===== config.mk =====
export PLATFORM = asap7
export DESIGN_NAME = dmc_encode_flat
export DESIGN_NICKNAME = d
export VERILOG_FILES = /design/src/rtl/dmc_encode_if.sv /design/src/rtl/dmc_encode.sv /design/src/flat_wrapper.sv
export SDC_FILE = /design/constraint.sdc
export NUM_CORES = 1
export LEC_CHECK = 0
export ABC_AREA = 0
export ABC_CLOCK_PERIOD_IN_PS = 770
export BUFFER_PORTS_ARGS = -buffer_cell BUFx2_ASAP7_75t_R
export CAP_MARGIN = 30
export CORE_ASPECT_RATIO = 0.75
export CORE_MARGIN = 2
export CORE_UTILIZATION = 60
export CORNER = TC
export DETAILED_ROUTE_END_ITERATION = 8
export GPL_ROUTABILITY_DRIVEN = 0
export GPL_TIMING_DRIVEN = 0
export HOLD_SLACK_MARGIN = 6.0
export PLACE_DENSITY = 0.8
export SLEW_MARGIN = 20
export SYNTH_ARGS = -nofsm -noshare
export SYNTH_HDL_FRONTEND = slang
export SYNTH_SLANG_ARGS = --single-unit

===== constraint.sdc =====
# times in ps, capacitances in fF
create_clock -name clk_i -period 770 [get_ports clk_i]
set_input_delay 77 -clock clk_i [delete_from_list [all_inputs] [get_ports clk_i]]
set_output_delay 77 -clock clk_i [all_outputs]
set_load 2 [all_outputs]

===== src/rtl/dmc_encode_if.sv =====
// Handshake/configuration bundle for the differential-Manchester encoder.
// master drives the request side; slave is the encoder.
interface dmc_encode_if #(
  parameter int FRAME_LEN_W = 8,
  parameter int HB_W        = 8
);
  logic                   enable;
  logic                   start;
  logic [HB_W-1:0]        half_bit_len;
  logic [FRAME_LEN_W-1:0] frame_len;
  logic                   tx_data;
  logic                   tx_valid;
  logic                   tx_ready;
  logic                   line_o;
  logic                   busy;
  logic                   done;
  logic                   cfg_err;
  logic                   underrun;

  modport master (
    output enable, start, half_bit_len, frame_len, tx_data, tx_valid,
    input  tx_ready, line_o, busy, done, cfg_err, underrun
  );

  modport slave (
    input  enable, start, half_bit_len, frame_len, tx_data, tx_valid,
    output tx_ready, line_o, busy, done, cfg_err, underrun
  );
endinterface


===== src/rtl/dmc_encode.sv =====
// Differential-Manchester frame encoder: sync preamble, N data cells, optional
// even-parity cell (macro DMC_ENCODE_PARITY_EN), terminating edge.
module dmc_encode #(
  parameter int FRAME_LEN_W = 8,
  parameter int HB_W        = 8
) (
  input  logic         clk_i,
  input  logic         reset_n_period,
  dmc_encode_if.slave  bus
);

  localparam logic [2:0] S_IDLE   = 3'd0;
  localparam logic [2:0] S_SYNC   = 3'd1;
  localparam logic [2:0] S_DATA   = 3'd2;
  localparam logic [2:0] S_PARITY = 3'd3;
  localparam logic [2:0] S_END    = 3'd4;

  logic [2:0]             state_q, state_d;
  logic [HB_W-1:0]        hb_q, hb_d, h_q, h_d;
  logic [FRAME_LEN_W-1:0] bit_q, bit_d, n_q, n_d;
  logic [2:0]             half_q, half_d;
  logic                   cur_bit_q, cur_bit_d;
  logic                   par_q, par_d;
  logic                   line_q, line_d;
  logic                   busy_q, busy_d;
  logic                   done_q, done_d;
  logic                   tx_ready_q, tx_ready_d;
  logic                   cfg_err_q, cfg_err_d;
  logic                   underrun_q, underrun_d;
  logic                   start_req_s, cfg_ok_s, hb_wrap_s, toggle_s;

  function automatic logic even_par_acc(input logic acc, input logic b);
    return acc ^ b;
  endfunction

  // Next-state and counter sequencing; all outputs are decoded from the next state.
  always_comb begin
    state_d    = state_q;
    hb_d       = hb_q;
    half_d     = half_q;
    bit_d      = bit_q;
    h_d        = h_q;
    n_d        = n_q;
    cur_bit_d  = cur_bit_q;
    par_d      = par_q;
    underrun_d = underrun_q;
    toggle_s   = 1'b0;

    start_req_s = (state_q == S_IDLE) && bus.enable && bus.start;
    cfg_ok_s    = (bus.half_bit_len >= HB_W'(2)) && (bus.frame_len != '0);
    hb_wrap_s   = (hb_q == (h_q - HB_W'(1)));
    cfg_err_d   = start_req_s && !cfg_ok_s;

    // Bit offered in the tx_ready cycle; a missing bit encodes as 0.
    if (tx_ready_q && bus.enable) begin
      cur_bit_d  = bus.tx_valid & bus.tx_data;
      par_d      = even_par_acc(par_q, bus.tx_valid & bus.tx_data);
      underrun_d = underrun_q | ~bus.tx_valid;
    end else begin
      cur_bit_d  = cur_bit_q;
    end

    if ((state_q != S_IDLE) && !bus.enable) begin
      state_d = S_IDLE;
      hb_d    = '0;
      half_d  = '0;
      bit_d   = '0;
    end else begin
      case (state_q)
        S_IDLE: begin
          if (start_req_s && cfg_ok_s) begin
            state_d    = S_SYNC;
            h_d        = bus.half_bit_len;
            n_d        = bus.frame_len;
            hb_d       = '0;
            half_d     = '0;
            bit_d      = '0;
            par_d      = 1'b0;
            underrun_d = 1'b0;
          end else begin
            state_d = S_IDLE;
          end
        end
        S_SYNC: begin
          if (hb_wrap_s) begin
            hb_d = '0;
            if (half_q == 3'd5) begin
              state_d = S_DATA;
              half_d  = '0;
            end else begin
              half_d = half_q + 3'd1;
            end
          end else begin
            hb_d = hb_q + HB_W'(1);
          end
        end
        S_DATA, S_PARITY: begin
          if (hb_wrap_s) begin
            hb_d = '0;
            if (half_q == 3'd1) begin
              half_d = '0;
              if (state_q == S_PARITY) begin
                state_d = S_END;
              end else if (bit_q == (n_q - FRAME_LEN_W'(1))) begin
`ifdef DMC_ENCODE_PARITY_EN
                state_d   = S_PARITY;
                cur_bit_d = par_q;
`else
                state_d   = S_END;
`endif
              end else begin
                bit_d = bit_q + FRAME_LEN_W'(1);
              end
            end else begin
              half_d = 3'd1;
            end
          end else begin
            hb_d = hb_q + HB_W'(1);
          end
        end
        S_END: begin
          state_d = S_IDLE;
          hb_d    = '0;
          half_d  = '0;
          bit_d   = '0;
        end
        default: begin
          state_d = S_IDLE;
          hb_d    = '0;
          half_d  = '0;
          bit_d   = '0;
        end
      endcase
    end

    // Half-bit counter at zero marks an interval boundary in the coming cycle.
    case (state_d)
      S_SYNC:           toggle_s = (hb_d == '0) && ((half_d == 3'd0) || (half_d == 3'd3));
      S_DATA, S_PARITY: toggle_s = (hb_d == '0) && ((half_d == 3'd0) || !cur_bit_d);
      S_END:            toggle_s = 1'b1;
      default:          toggle_s = 1'b0;
    endcase

    line_d     = line_q ^ toggle_s;
    busy_d     = (state_d != S_IDLE);
    done_d     = (state_d == S_END);
    tx_ready_d = ((state_d == S_SYNC) && (half_d == 3'd5) && (hb_d == (h_d - HB_W'(1)))) ||
                 ((state_d == S_DATA) && (half_d == 3'd1) && (hb_d == (h_d - HB_W'(1))) &&
                  (bit_d != (n_d - FRAME_LEN_W'(1))));
  end

  // State and output registers.
  always_ff @(posedge clk_i or negedge reset_n_period) begin
    if (!reset_n_period) begin
      state_q    <= S_IDLE;
      hb_q       <= '0;
      half_q     <= '0;
      bit_q      <= '0;
      h_q        <= '0;
      n_q        <= '0;
      cur_bit_q  <= 1'b0;
      par_q      <= 1'b0;
      line_q     <= 1'b0;
      busy_q     <= 1'b0;
      done_q     <= 1'b0;
      tx_ready_q <= 1'b0;
      cfg_err_q  <= 1'b0;
      underrun_q <= 1'b0;
    end else begin
      state_q    <= state_d;
      hb_q       <= hb_d;
      half_q     <= half_d;
      bit_q      <= bit_d;
      h_q        <= h_d;
      n_q        <= n_d;
      cur_bit_q  <= cur_bit_d;
      par_q      <= par_d;
      line_q     <= line_d;
      busy_q     <= busy_d;
      done_q     <= done_d;
      tx_ready_q <= tx_ready_d;
      cfg_err_q  <= cfg_err_d;
      underrun_q <= underrun_d;
    end
  end

  assign bus.line_o   = line_q;
  assign bus.busy     = busy_q;
  assign bus.done     = done_q;
  assign bus.tx_ready = tx_ready_q;
  assign bus.cfg_err  = cfg_err_q;
  assign bus.underrun = underrun_q;

endmodule

===== src/flat_wrapper.sv =====
// flat-port wrapper written by rule: the top's interface ports become plain ports
module dmc_encode_flat 
#(
  parameter int FRAME_LEN_W = 8,
  parameter int HB_W        = 8
)
  (clk_i, reset_n_period, bus_enable, bus_start, bus_half_bit_len, bus_frame_len, bus_tx_data, bus_tx_valid, bus_tx_ready, bus_line_o, bus_busy, bus_done, bus_cfg_err, bus_underrun);
  dmc_encode_if #(.FRAME_LEN_W(FRAME_LEN_W), .HB_W(HB_W)) bus_i ();
  input  logic clk_i;
  input  logic reset_n_period;
  input wire logic [$bits(bus_i.enable)-1:0] bus_enable;
  input wire logic [$bits(bus_i.start)-1:0] bus_start;
  input wire logic [$bits(bus_i.half_bit_len)-1:0] bus_half_bit_len;
  input wire logic [$bits(bus_i.frame_len)-1:0] bus_frame_len;
  input wire logic [$bits(bus_i.tx_data)-1:0] bus_tx_data;
  input wire logic [$bits(bus_i.tx_valid)-1:0] bus_tx_valid;
  output wire logic [$bits(bus_i.tx_ready)-1:0] bus_tx_ready;
  output wire logic [$bits(bus_i.line_o)-1:0] bus_line_o;
  output wire logic [$bits(bus_i.busy)-1:0] bus_busy;
  output wire logic [$bits(bus_i.done)-1:0] bus_done;
  output wire logic [$bits(bus_i.cfg_err)-1:0] bus_cfg_err;
  output wire logic [$bits(bus_i.underrun)-1:0] bus_underrun;
  assign bus_i.enable = bus_enable;
  assign bus_i.start = bus_start;
  assign bus_i.half_bit_len = bus_half_bit_len;
  assign bus_i.frame_len = bus_frame_len;
  assign bus_i.tx_data = bus_tx_data;
  assign bus_i.tx_valid = bus_tx_valid;
  assign bus_tx_ready = bus_i.tx_ready;
  assign bus_line_o = bus_i.line_o;
  assign bus_busy = bus_i.busy;
  assign bus_done = bus_i.done;
  assign bus_cfg_err = bus_i.cfg_err;
  assign bus_underrun = bus_i.underrun;
  dmc_encode #(.FRAME_LEN_W(FRAME_LEN_W), .HB_W(HB_W)) u_core (.clk_i(clk_i), .reset_n_period(reset_n_period), .bus(bus_i));
endmodule

# --- Yosys cells after proc, flatten, opt, wreduce, memory -nomap -nowiden ---
# Index checks and enable logic that the tools add are counted.
word_totals:
  register_bits: 45
  input_bits: 22
classes:
  add_sub_neg: 7
  magnitude_cmp: 1
  eq_ne: 16
  n_mux: 39
  n_bitwise: 4
  n_reduce_logical: 29
op_table:
  columns: ["operator", "n"]
  rows:
  - ["8-bit 2-to-1 mux", 15]
  - ["3-bit 2-to-1 mux", 12]
  - ["8-bit by 1-bit subtractor with 8-bit output, second input constant", 4]
  - ["8-bit equality test", 3]
  - ["8-bit case mux with 3 select lines", 1]
  - ["3-bit case mux with 3 select lines", 2]
  - ["8-bit by 1-bit adder with 8-bit output, second input constant", 2]
  - ["8-bit case mux with 2 select lines", 1]
  - ["3-bit by 2-bit equality test with 1-bit output, second input constant", 5]
  - ["1-bit logical AND", 14]
  - ["3-bit by 1-bit equality test with 1-bit output, second input constant", 4]
  - ["3-bit equality test, second input constant", 3]
  - ["8-bit by 2-bit greater-or-equal comparator with 1-bit output, second input constant", 1]
  - ["8-bit logical NOT", 1]
  - ["8-bit inequality test", 1]
  - ["8-bit nonzero test", 1]
  - ["1-bit 2-to-1 mux", 7]
  - ["3-bit logical NOT", 2]
  - ["3-bit nonzero test", 2]
  - ["2-bit OR reduction", 2]
  - ["3-bit by 1-bit adder with 3-bit output, second input constant", 1]
  - ["1-bit logical NOT", 3]
  - ["1-bit logical OR", 3]
  - ["1-bit case mux with 3 select lines", 1]
  - ["5 further kinds", 5]

# --- Depth between registers and ports, before layout ---
# Gate-level depths: netlist of run 1.
logic_depth:
  ltp_word: 13
  depth_mapped: 14

# --- Worst setup path after synthesis of run 1 ---
# OpenSTA, ideal clock, no wires.
synth_path:
  path_type: "register to register"
  startpoint: "register u_core.h_q[1]"
  endpoint: "register u_core.tx_ready_q (netlist: u_core.bus.tx_ready)"
  arrival_ps: 447.5
  slack_ps: 303.0
  path_stages_with_launch: 13
  path_cell_list: "DFFASRHQNx1 -> AND5x2 -> XNOR2x2 -> OR3x1 -> AOI21x1 -> AO32x1 -> BUFx3 -> OA31x2 -> AOI211x1 -> OR5x1 -> OAI21x1 -> OA211x2 -> OA211x2"
synth_via:
  elab_chain_len: 10
  elab_cells_between_ends: 32
synth_lines:
  columns: ["element", "line", "text"]
  rows:
  - ["start, declared", "dmc_encode.sv:19", "logic [HB_W-1:0] hb_q, hb_d, h_q, h_d;"]
  - ["start signal, assigned", "dmc_encode.sv:159", "h_q <= '0;"]
  - ["start signal, assigned", "dmc_encode.sv:174", "h_q <= h_d;"]
  - ["8-bit by 1-bit subtractor with 8-bit output", "dmc_encode.sv:51", "hb_wrap_s = (hb_q == (h_q - HB_W'(1)));"]
  - ["8-bit equality test", "dmc_encode.sv:51", null]
  - ["3-bit 2-to-1 mux (on tied branches)", "dmc_encode.sv:98, dmc_encode.sv:85", null]
  - ["3-bit case mux with 3 select lines", "dmc_encode.sv:69", "case (state_q)"]
  - ["3-bit 2-to-1 mux", "dmc_encode.sv:63", "if ((state_q != S_IDLE) && !bus.enable) begin"]
  - ["3-bit by 2-bit equality test with 1-bit output / 3-bit by 1-bit equality test with 1-bit output (equally long branches)", "dmc_encode.sv:148", "((state_d == S_DATA) && (half_d == 3'd1) && (hb_d == (h_d - HB_W'(1))) &&"]
  - ["1-bit logical AND (3 in series)", "dmc_encode.sv:148", null]
  - ["1-bit logical OR (*)", "dmc_encode.sv:147", "tx_ready_d = ((state_d == S_SYNC) && (half_d == 3'd5) && (hb_d == (h_d - HB_W'(1)))) ||"]
  - ["net u_core.tx_ready_d", "dmc_encode.sv:27", "logic tx_ready_q, tx_ready_d;"]
  - ["end signal, assigned", "dmc_encode.sv:181", "tx_ready_q <= tx_ready_d;"]
  - ["end, declared", "dmc_encode.sv:27", null]
# The timed path passes the listed nets; every way through them passes the cells marked *.

# --- Final worst setup path of run 1 ---
# Ends and elaborated chain as after synthesis.

==> metrics.txt, run 1 <==
critical path endpoint category=flip-flop; required time reported for the critical path endpoint=about 800 ps; Placed Cells=551; data arrival time of the critical path=558 ps; starting density of the core=62.0%; Std-Cell Rows=30; cell types with the largest area share after synthesis=DFFASRHQNx1_ASAP7_75t_R, XNOR2x2_ASAP7_75t_R, INVx1_ASAP7_75t_R; sequential cell area fraction in the yosys report=~30%; Critical Path, Cell by Cell=AND5x2 -> XNOR2x2 -> OR3x1 -> AOI21x1 -> NAND3x1 -> AO221x1 -> AO32x1 -> NOR2x1 -> AND5x1 -> OA211x2 -> OA211x2; number of max-capacitance violations reported=0; fin crit period=516 ps; setup tns final=0 ps; drt initial violations=around 150; Floorplan Core Area=89.2 um^2; clock tree from TritonCTS=built; Detailed Route WL=1210 um; highest achievable clock rate=around 1900 MHz; power density of the placed cells=6130 nW/um^2; pins over their slew limit=0; area taken by multi-input logic gates=34.1 um^2; DPL Wire Length=949 um; Antenna diodes=0; clock input transition at the sequential cells of the worst setup and hold paths=between 20 and 30 ps; number of primary I/O pins=28; overall die height=about 12 um; count of different cell masters after synthesis=48; type of the worst setup path=flip-flop to flip-flop; share of synthesized registers carrying an async set or reset=100%; most frequent CP cell=OA211x2_ASAP7_75t_R; Die X-Extent=15.1 um; startpoint of the lowest-slack register-to-register path=u_core.h_q[1]; area leader, netlist=DFFASRHQNx1_ASAP7_75t_R; top library cells by usage in the layout, fill and taps aside=INVx1_ASAP7_75t_R, DFFASRHQNx1_ASAP7_75t_R, TIEHIx1_ASAP7_75t_R; GRT Util Overall=7.72%; Root Buffer Master=BUFx4_ASAP7_75t_R; Synth Register Bits=44; post-CTS repair timing setup buffer count=0; vias in the first global route=around 3,800; Antenna Nets Post-Route=0; cell count after synthesis=421; number of buffers added to fix hold violations after cts=0; total buffers and inverters traversed by the critical path=0; Critical Path Start=u_core.h_q[1]; global-route wire length before repair=roughly 1900 um; Critical Path Source Type=flip-flop; final routed DRC violation total=0; hold path startpoint=bus_half_bit_len[7]; VDD IR-drop max=between 0.002 and 0.0025 V; setup repair after global routing missed its margin=false; slew of the pin with the lowest slew margin=slightly below 200 ps; CTS Buf Count=5; Post-Layout Cell Count=558; CP max FO=10; result of the run=complete, no violations; H-tree depth reported by CTS=2; post-route clock skew=4.10 ps; post-synthesis instance area=55.3 um^2; Crit path largest cell delay=83 ps; total chip power=378 uW; portion of the clock cycle consumed by the worst path in the final layout=67.0%; static power due to leakage=0.0471 uW; worst-case headroom to the max-slew limit=38.8%; share of layout cells above drive strength 1=31.9%; number of detailed-route iterations in the first pass=4; most frequent standard cell in the layout excluding fill and tap cells=INVx1_ASAP7_75t_R; Final Hold Fails=0; area taken by flip-flops and latches=16.7 um^2; via count=4,311; Filler cells=493; clock tree sinks=44; maximum buffer depth of the clock tree=2; post-synthesis area per instance=0.131 um^2; count of input and output buffers=27; warnings from Yosys=1; wire per inst=2.17 um; worst min-delay path category=input port to flip-flop; die area=186 um^2; count of cells resized by post-cts repair=0; final net count=520; Slowest-stage cell, CP=DFFASRHQNx1_ASAP7_75t_R; number of failing setup endpoints in the final timing report=0; dominant register cell in the synthesized netlist=DFFASRHQNx1_ASAP7_75t_R; fraction of synthesized cell area taken by the top area cell type=a little under a third; Via density=7.73; cell type group with the largest total delay on the critical path=simple AND/OR/NAND/NOR gates; area delta synth->final=11.5%; GRT Residual Overflow=0; clock latency at the later pin of the worst-skew pair=57 ps; largest net degree at the start of global routing=45
[kinds of logic (layout without fill, tap and decap cells)]
logic type,after synthesis,count (layout),synth area share [%]
buffers and inverters,75,109,8.14
AND/OR/NAND/NOR,164,164,30.0
AO/OA/AOI/OAI,100,100,20.7
other,1,44,0.0791
flip-flops,44,44,30.2
XOR/XNOR,37,37,10.9
[routing by layer]
| metal | share of wire, % | GRT usage [%] | up-vias | routed length [um] |
|---|---|---|---|---|
| M1 | - | - | 1587 | - |
| M2 | 37 | 19.0 | 2361 | 453 |
| M3 | 46 | 14.6 | 339 | 560 |
| M4 | 14 | 2.54 | 24 | 169 |
| M5 | 2.4 | 1.36 | 0 | 29 |
| M6 | 0 | 0 | 0 | 0 |
| M7 | 0 | 0 | - | 0 |
[power breakdown]
group | total, uW | internal, uW | switching (uW)
sequential | 106 | 78.8 | 26.8
combinational | 233 | 120 | 113
clock | 39.9 | 18.5 | 21.4
[flip-flops by register name, indices dropped and copies added (netlist names)]
name                 count
u_core.bit_q             8
u_core.half_q            3
u_core.bus.busy          1
u_core.bus.line_o        1
u_core.h_q               8
u_core.state_q           2
u_core.bus.tx_ready      1
u_core.hb_q              8
u_core.n_q               8
u_core.bus.done          1
u_core.bus.underrun      1
u_core.bus.cfg_err       1
u_core.cur_bit_q         1
[synthesized netlist by cell type (all sizes together), types with 3 or more instances]
library cell  count
NAND3             6
AO221             6
OAI21             8
AND4             10
OR4              14
BUF              18
OA21             23
AO21             27
AND5              7
OA211             5
OR5               7
INV              57
OR3              24
AND2             13
OA31              3
OR2              13
NAND2            25
AO32              7
NOR2             15
XNOR2            26
AOI21            10
AND3             28
XOR2             11
DFFASRHQN        44
[worst paths after layout]
kind                                  endpoint  slack [ps]  depth (start not counted)
setup / recovery           u_core.bus.tx_ready         254                         11
hold / removal                   u_core.h_q[7]          44                          2
setup reg to reg           u_core.bus.tx_ready         254                         11
hold reg to reg               u_core.cur_bit_q          70                          2
max in group asynchronous        u_core.h_q[3]         677                          1
min in group asynchronous      u_core.bit_q[0]          54                          1
[stage by stage]
stage | hold slack, ps | util, % | setup slack (ps) | instance area, um^2
6_report | 44.4 | 69.2 | 254 | 61.7
5_1_grt | 42.3 | 69.2 | 249 | 61.7
4_1_cts | 43.3 | 69.2 | 265 | 61.7
3_5_place_dp | 69.3 | 68.3 | 258 | 60.9
3_3_place_gp | 67.8 | 68.3 | 261 | 60.9
2_1_floorplan | 55.8 | - | 303 | 57.2
[cell type report]
cell class / instances / area share, %
plain buffers: 18 / 3.19
clock buffers: 7 / 1.28
inverters: 57 / 4.11
multi-input cells: 301 / 55.2
flip-flops and latches: 44 / 27.0
well taps: 60 / 2.84
tie cells: 44 / 3.12
repair buffers: 27 / 3.19
Power figures use the tool's default switching activity.
==> run 2: changes to the inputs <==
Settings changed: ABC_CLOCK_PERIOD_IN_PS 770 to 500.
Clock period 770 ps to 500 ps, I/O delays scaled along.
==> run 2 against run 1 <==
Net effect:
- maximum frequency up 3.8%
- sequential power up 51%
- design area up 1.6%
- power rose by 59%
- register-to-register slack got worse by 250 ps
- critical path type unchanged
- highest routed layer unchanged
==> metrics.txt, run 2 (same netlist as run 1, synthesis figures left out) <==
CP max FO=9; clock latency at the later pin of the worst-skew pair=58 ps; final routed DRC violation total=0; count of input and output buffers=27; area delta synth->final=13.3%; DPL Wire Length=949 um; Antenna Nets Post-Route=0; Placed Cells=551; Die X-Extent=about 15 um; Via density=7.67; clock tree sinks=44; Final Hold Fails=0; via count=approximately 4,300; Setup WS post-layout=3.38 ps; Floorplan Core Area=89.2 um^2; worst slack at placement=0.826 ps; starting density of the core=62.0%; wire per inst=2.15 um; portion of the clock cycle consumed by the worst path in the final layout=99.3%; static power due to leakage=~0.048 uW; share of layout cells above drive strength 1=33.3%; Antenna diodes=0; Root Buffer Master=BUFx4_ASAP7_75t_R; most frequent standard cell in the layout excluding fill and tap cells=INVx1_ASAP7_75t_R; number of detailed-route iterations in the first pass=4; maximum buffer depth of the clock tree=2; top library cells by usage in the layout, fill and taps aside=INVx1_ASAP7_75t_R, DFFASRHQNx1_ASAP7_75t_R, TIEHIx1_ASAP7_75t_R; global-route wire length before repair=1880 um; Std-Cell Rows=30; Detailed Route WL=approximately 1200 um; cell depth of the worst min-delay path=2; VDD IR-drop max=0.00356 V; Critical Path Source Type=flip-flop; clock tree from TritonCTS=built; pins over their slew limit=0; CTS Buf Count=5; worst-case headroom to the max-slew limit=39.1%; required time reported for the critical path endpoint=between 500 and 600 ps; result of the run=complete, no violations; die area=186 um^2; post-route clock skew=4.31 ps; power density of the placed cells=around 9600 nW/um^2; data arrival time of the critical path=539 ps; Post-Layout Cell Count=567; overall die height=12.3 um; largest net degree at the start of global routing=45; worst min-delay path category=input port to flip-flop; vias in the first global route=~3,800; final net count=529; fin crit period=497 ps; clock input transition at the sequential cells of the worst setup and hold paths=roughly 26 ps; critical path endpoint category=flip-flop; GRT Residual Overflow=0; number of max-capacitance violations reported=0; H-tree depth reported by CTS=2; highest achievable clock rate=around 2000 MHz; slew of the pin with the lowest slew margin=195 ps; number of buffers added to fix hold violations after cts=0; r2r worst-path depth=13; drt initial violations=133; type of the worst setup path=flip-flop to flip-flop; number of failing setup endpoints in the final timing report=0; GRT Util Overall=~7.7%; number of primary I/O pins=28
[run 2: changes by cell type in the layout (fill, tap and decap cells not counted)]
cell and change:
BUFx3_ASAP7_75t_R +8, NAND3x2_ASAP7_75t_R +1, BUFx6f_ASAP7_75t_R +1, NAND3x1_ASAP7_75t_R -1
[run 2: report_power, final]
| part | internal [uW] | switching [uW] | total [uW] |
|---|---|---|---|
| sequential | 121 | 38.3 | 160 |
| combinational | 196 | 182 | 378 |
| clock | 28.5 | 33.1 | 61.7 |
| total | 346 | 254 | 600 |
[run 2: repair_timing]
item | in CTS | in global routing
setup endpoints to repair | 1 | 2
pin swaps | 0 | 0
resized for setup | 0 | 1
setup buffers | 3 | 6
[run 2: worst paths after layout]
path,startpoint,to,slack (ps)
worst min register to register,u_core.cur_bit_q,u_core.cur_bit_q,69
min in group asynchronous,reset_n_period,u_core.bit_q[0],25
max in group asynchronous,reset_n_period,u_core.h_q[3],433
worst max register to register,u_core.h_q[0],u_core.bus.tx_ready,3
worst max-delay path,u_core.h_q[0],u_core.bus.tx_ready,3
worst min-delay path,bus_half_bit_len[7],u_core.h_q[7],17
[run 2: per-stage QoR]
stage	power, uW	hold slack [ps]	cell area, um^2	utilization, %	setup TNS, ps
floorplan	472	28.8	57.2	-	0
global placement	513	67.8	60.9	68.3	0
detailed placement	519	69.3	60.9	68.3	0
CTS	584	16.3	62.0	69.4	0
global route	617	15.3	62.7	70.2	-2.40
finish	600	16.9	62.7	70.2	0
[run 2: cell type report]
cell class	count	area [um^2]
fillers	482	26.6
flip-flops and latches	44	16.7
tie cells	44	1.92
multi-input cells	301	34.2
clock buffers	7	0.787
plain buffers	18	1.97
inverters	57	2.54
well taps	60	1.75
repair buffers	36	2.81
[run 2: per-layer routing]
metal	up-vias	wire length [um]	GRT usage (%)
M3	346	562	14.6
M6	0	0	0
M2	2368	463	19.0
M1	1604	-	-
M7	-	0	0
M4	30	165	2.54
M5	0	29	1.36
[run 2: critical path, stage by stage (launching register included)]
cell and delay (ps):
DFFASRHQNx1_ASAP7_75t_R 76, AND5x2_ASAP7_75t_R 52, XNOR2x2_ASAP7_75t_R 38, OR3x1_ASAP7_75t_R 32, AOI21x1_ASAP7_75t_R 17, BUFx6f_ASAP7_75t_R 23
AO32x1_ASAP7_75t_R 26, BUFx3_ASAP7_75t_R 29, OA31x2_ASAP7_75t_R 34, AOI211x1_ASAP7_75t_R 30, OR5x1_ASAP7_75t_R 57, OAI21x1_ASAP7_75t_R 10
OA211x2_ASAP7_75t_R 28, OA211x2_ASAP7_75t_R 27
==> run 3: changes to the inputs <==
Settings changed: CORE_MARGIN 2 to 1, CTS_BUF_LIST set to BUFx2_ASAP7_75t_R.
==> run 3 against run 2 <==
Net effect:
- worst hold slack lost 5.7 ps
- first-iteration DRC count is 2.3% higher
- clock power is 22% lower
- via count shrank 1.7%
- sequential share of layout area is 0.080 points lower
- global-route usage up 3.0 points
- sequential cell count stayed put
- non-clock buffer count increased by 6
- setup slack got worse by 3.3 ps
- die area shrank 27%
- clock-buffer cell count is 1 lower
- register-to-register slack lost 3 ps
- largest cell class unchanged
- highest routed layer unchanged
==> metrics.txt, run 3 (same netlist as run 1, synthesis figures left out) <==
GRT Util Overall=10.7%; drt initial violations=136; Die X-Extent=between 10 and 15 um; cell type group with the largest total delay on the critical path=simple AND/OR/NAND/NOR gates; DPL Wire Length=slightly above 900 um; Via density=between 7 and 8; share of layout cells above drive strength 1=34.0%; worst min-delay path category=input port to flip-flop; Post-Layout Cell Count=roughly 570; final routed DRC violation total=0; data arrival time of the critical path=542 ps; post-route clock skew=5.80 ps; M3 WL=538 um; total chip power=593 uW; type of the worst setup path=flip-flop to flip-flop; area delta synth->final=13.7%; Placed Cells=about 550; number of buffers added to fix hold violations after cts=0; Detailed Route WL=1170 um; final net count=535; result of the run=complete, no violations; VDD IR-drop max=~0.0038 V; clock tree from TritonCTS=built; clock input transition at the sequential cells of the worst setup and hold paths=around 42 ps; Root Buffer Master=BUFx2_ASAP7_75t_R; number of primary I/O pins=28; cell depth of the worst min-delay path=2; Floorplan Core Area=89.2 um^2; depth of the critical timing path with buffers and inverters included=11; Slowest-stage cell, CP=DFFASRHQNx1_ASAP7_75t_R; pins over their slew limit=0; routed length on M2=443 um; Antenna Nets Post-Route=0; overall die height=10.3 um; Critical Path, Cell by Cell=AND5x2 -> XNOR2x2 -> OR3x1 -> AOI21x1 -> NAND3x1 -> AO221x1 -> AO32x1 -> NOR2x1 -> AND5x1 -> OA211x2 -> OA211x2; Critical Path Source Type=flip-flop; CTS Buf Count=5; clock tree sinks=between 40 and 50; Std-Cell Rows=30; highest achievable clock rate=2000 MHz; power density of the placed cells=9440 nW/um^2; Worst Hold Slack=around 11 ps; starting density of the core=62.0%; largest net degree at the start of global routing=45; worst-case headroom to the max-slew limit=39.3%; global-route wire length before repair=1840 um; Final Hold Fails=0; setup tns final=0 ps; count of input and output buffers=27; slew of the pin with the lowest slew margin=around 190 ps; maximum buffer depth of the clock tree=2; most frequent standard cell in the layout excluding fill and tap cells=INVx1_ASAP7_75t_R; M4 Routed Length=175 um; top library cells by usage in the layout, fill and taps aside=INVx1_ASAP7_75t_R, DFFASRHQNx1_ASAP7_75t_R, TIEHIx1_ASAP7_75t_R; portion of the clock cycle consumed by the worst path in the final layout=100%; number of max-capacitance violations reported=0; required time reported for the critical path endpoint=542 ps; critical path endpoint category=flip-flop; r2r worst-path depth=11; total buffers and inverters traversed by the critical path=0; fin crit period=500 ps; wire per inst=2.04 um; Crit path largest cell delay=79 ps; via count=4,274; setup repair after global routing missed its margin=true; clock latency at the later pin of the worst-skew pair=58 ps; die area=135 um^2; CP max FO=10; static power due to leakage=0.0487 uW; number of detailed-route iterations in the first pass=4; H-tree depth reported by CTS=2; GRT Residual Overflow=0; most frequent CP cell=OA211x2_ASAP7_75t_R; vias in the first global route=3,786; number of failing setup endpoints in the final timing report=0; Antenna diodes=0
==> run 3: metal layers <==
metal	vias up	part of all wire [%]	global-route usage (%)
M1	1614	-	-
M2	2298	38	27.5
M3	341	46	19.5
M4	21	15	3.99
M5	0	1.3	1.60
M6	0	0	0
M7	-	0	0
==> run 3: path summary, 6_finish.rpt <==
kind,startpoint,endpoint,slack [ps]
worst max register to register,u_core.h_q[0],u_core.bus.tx_ready,0.04
worst max-delay path,u_core.h_q[0],u_core.bus.tx_ready,0.04
max in group asynchronous,reset_n_period,u_core.bit_q[3],434
min in group asynchronous,reset_n_period,u_core.h_q[3],22
worst min register to register,u_core.cur_bit_q,u_core.cur_bit_q,66
worst min-delay path,bus_half_bit_len[7],u_core.h_q[7],11
==> run 3: cell type report <==
cell class | instances | area (um^2)
Tap cell | 60 | 1.75
Timing Repair Buffer | 42 | 3.28
Multi-Input combinational cell | 301 | 34.1
Sequential cell | 44 | 16.7
Clock buffer | 6 | 0.437
Buffer | 18 | 2.03
Fill cell | 482 | 26.4
Clock inverter | 2 | 0.146
Tie cell | 44 | 1.92
Inverter | 57 | 2.54
==> run 3: metrics by stage <==
stage               utilization [%]  worst slack [ps]  area, um^2
CTS                            69.6             0.898        62.1
detailed placement             68.3            0.0202        60.9
global route                   70.5             -4.77        62.9
floorplan                         -              33.0        57.2
global placement               68.3              4.58        60.9
finish                         70.5            0.0420        62.9
==> run 3: what timing repair did <==
| item | 4_1_cts | 5_1_grt |
|---|---|---|
| setup endpoints to repair | 1 | 2 |
| pin swaps | 0 | 3 |
| setup buffers | 7 | 8 |
| gates resized for setup | 0 | 1 |
==> run 3: report_power, final <==
part / total, uW / leakage (uW) / switching [uW] / internal (uW)
sequential: 158 / 0.00724 / 37.5 / 121
combinational: 387 / 0.0409 / 184 / 203
clock: 48.3 / 0.000563 / 34.6 / 13.6
total: 593 / 0.0487 / 256 / 337
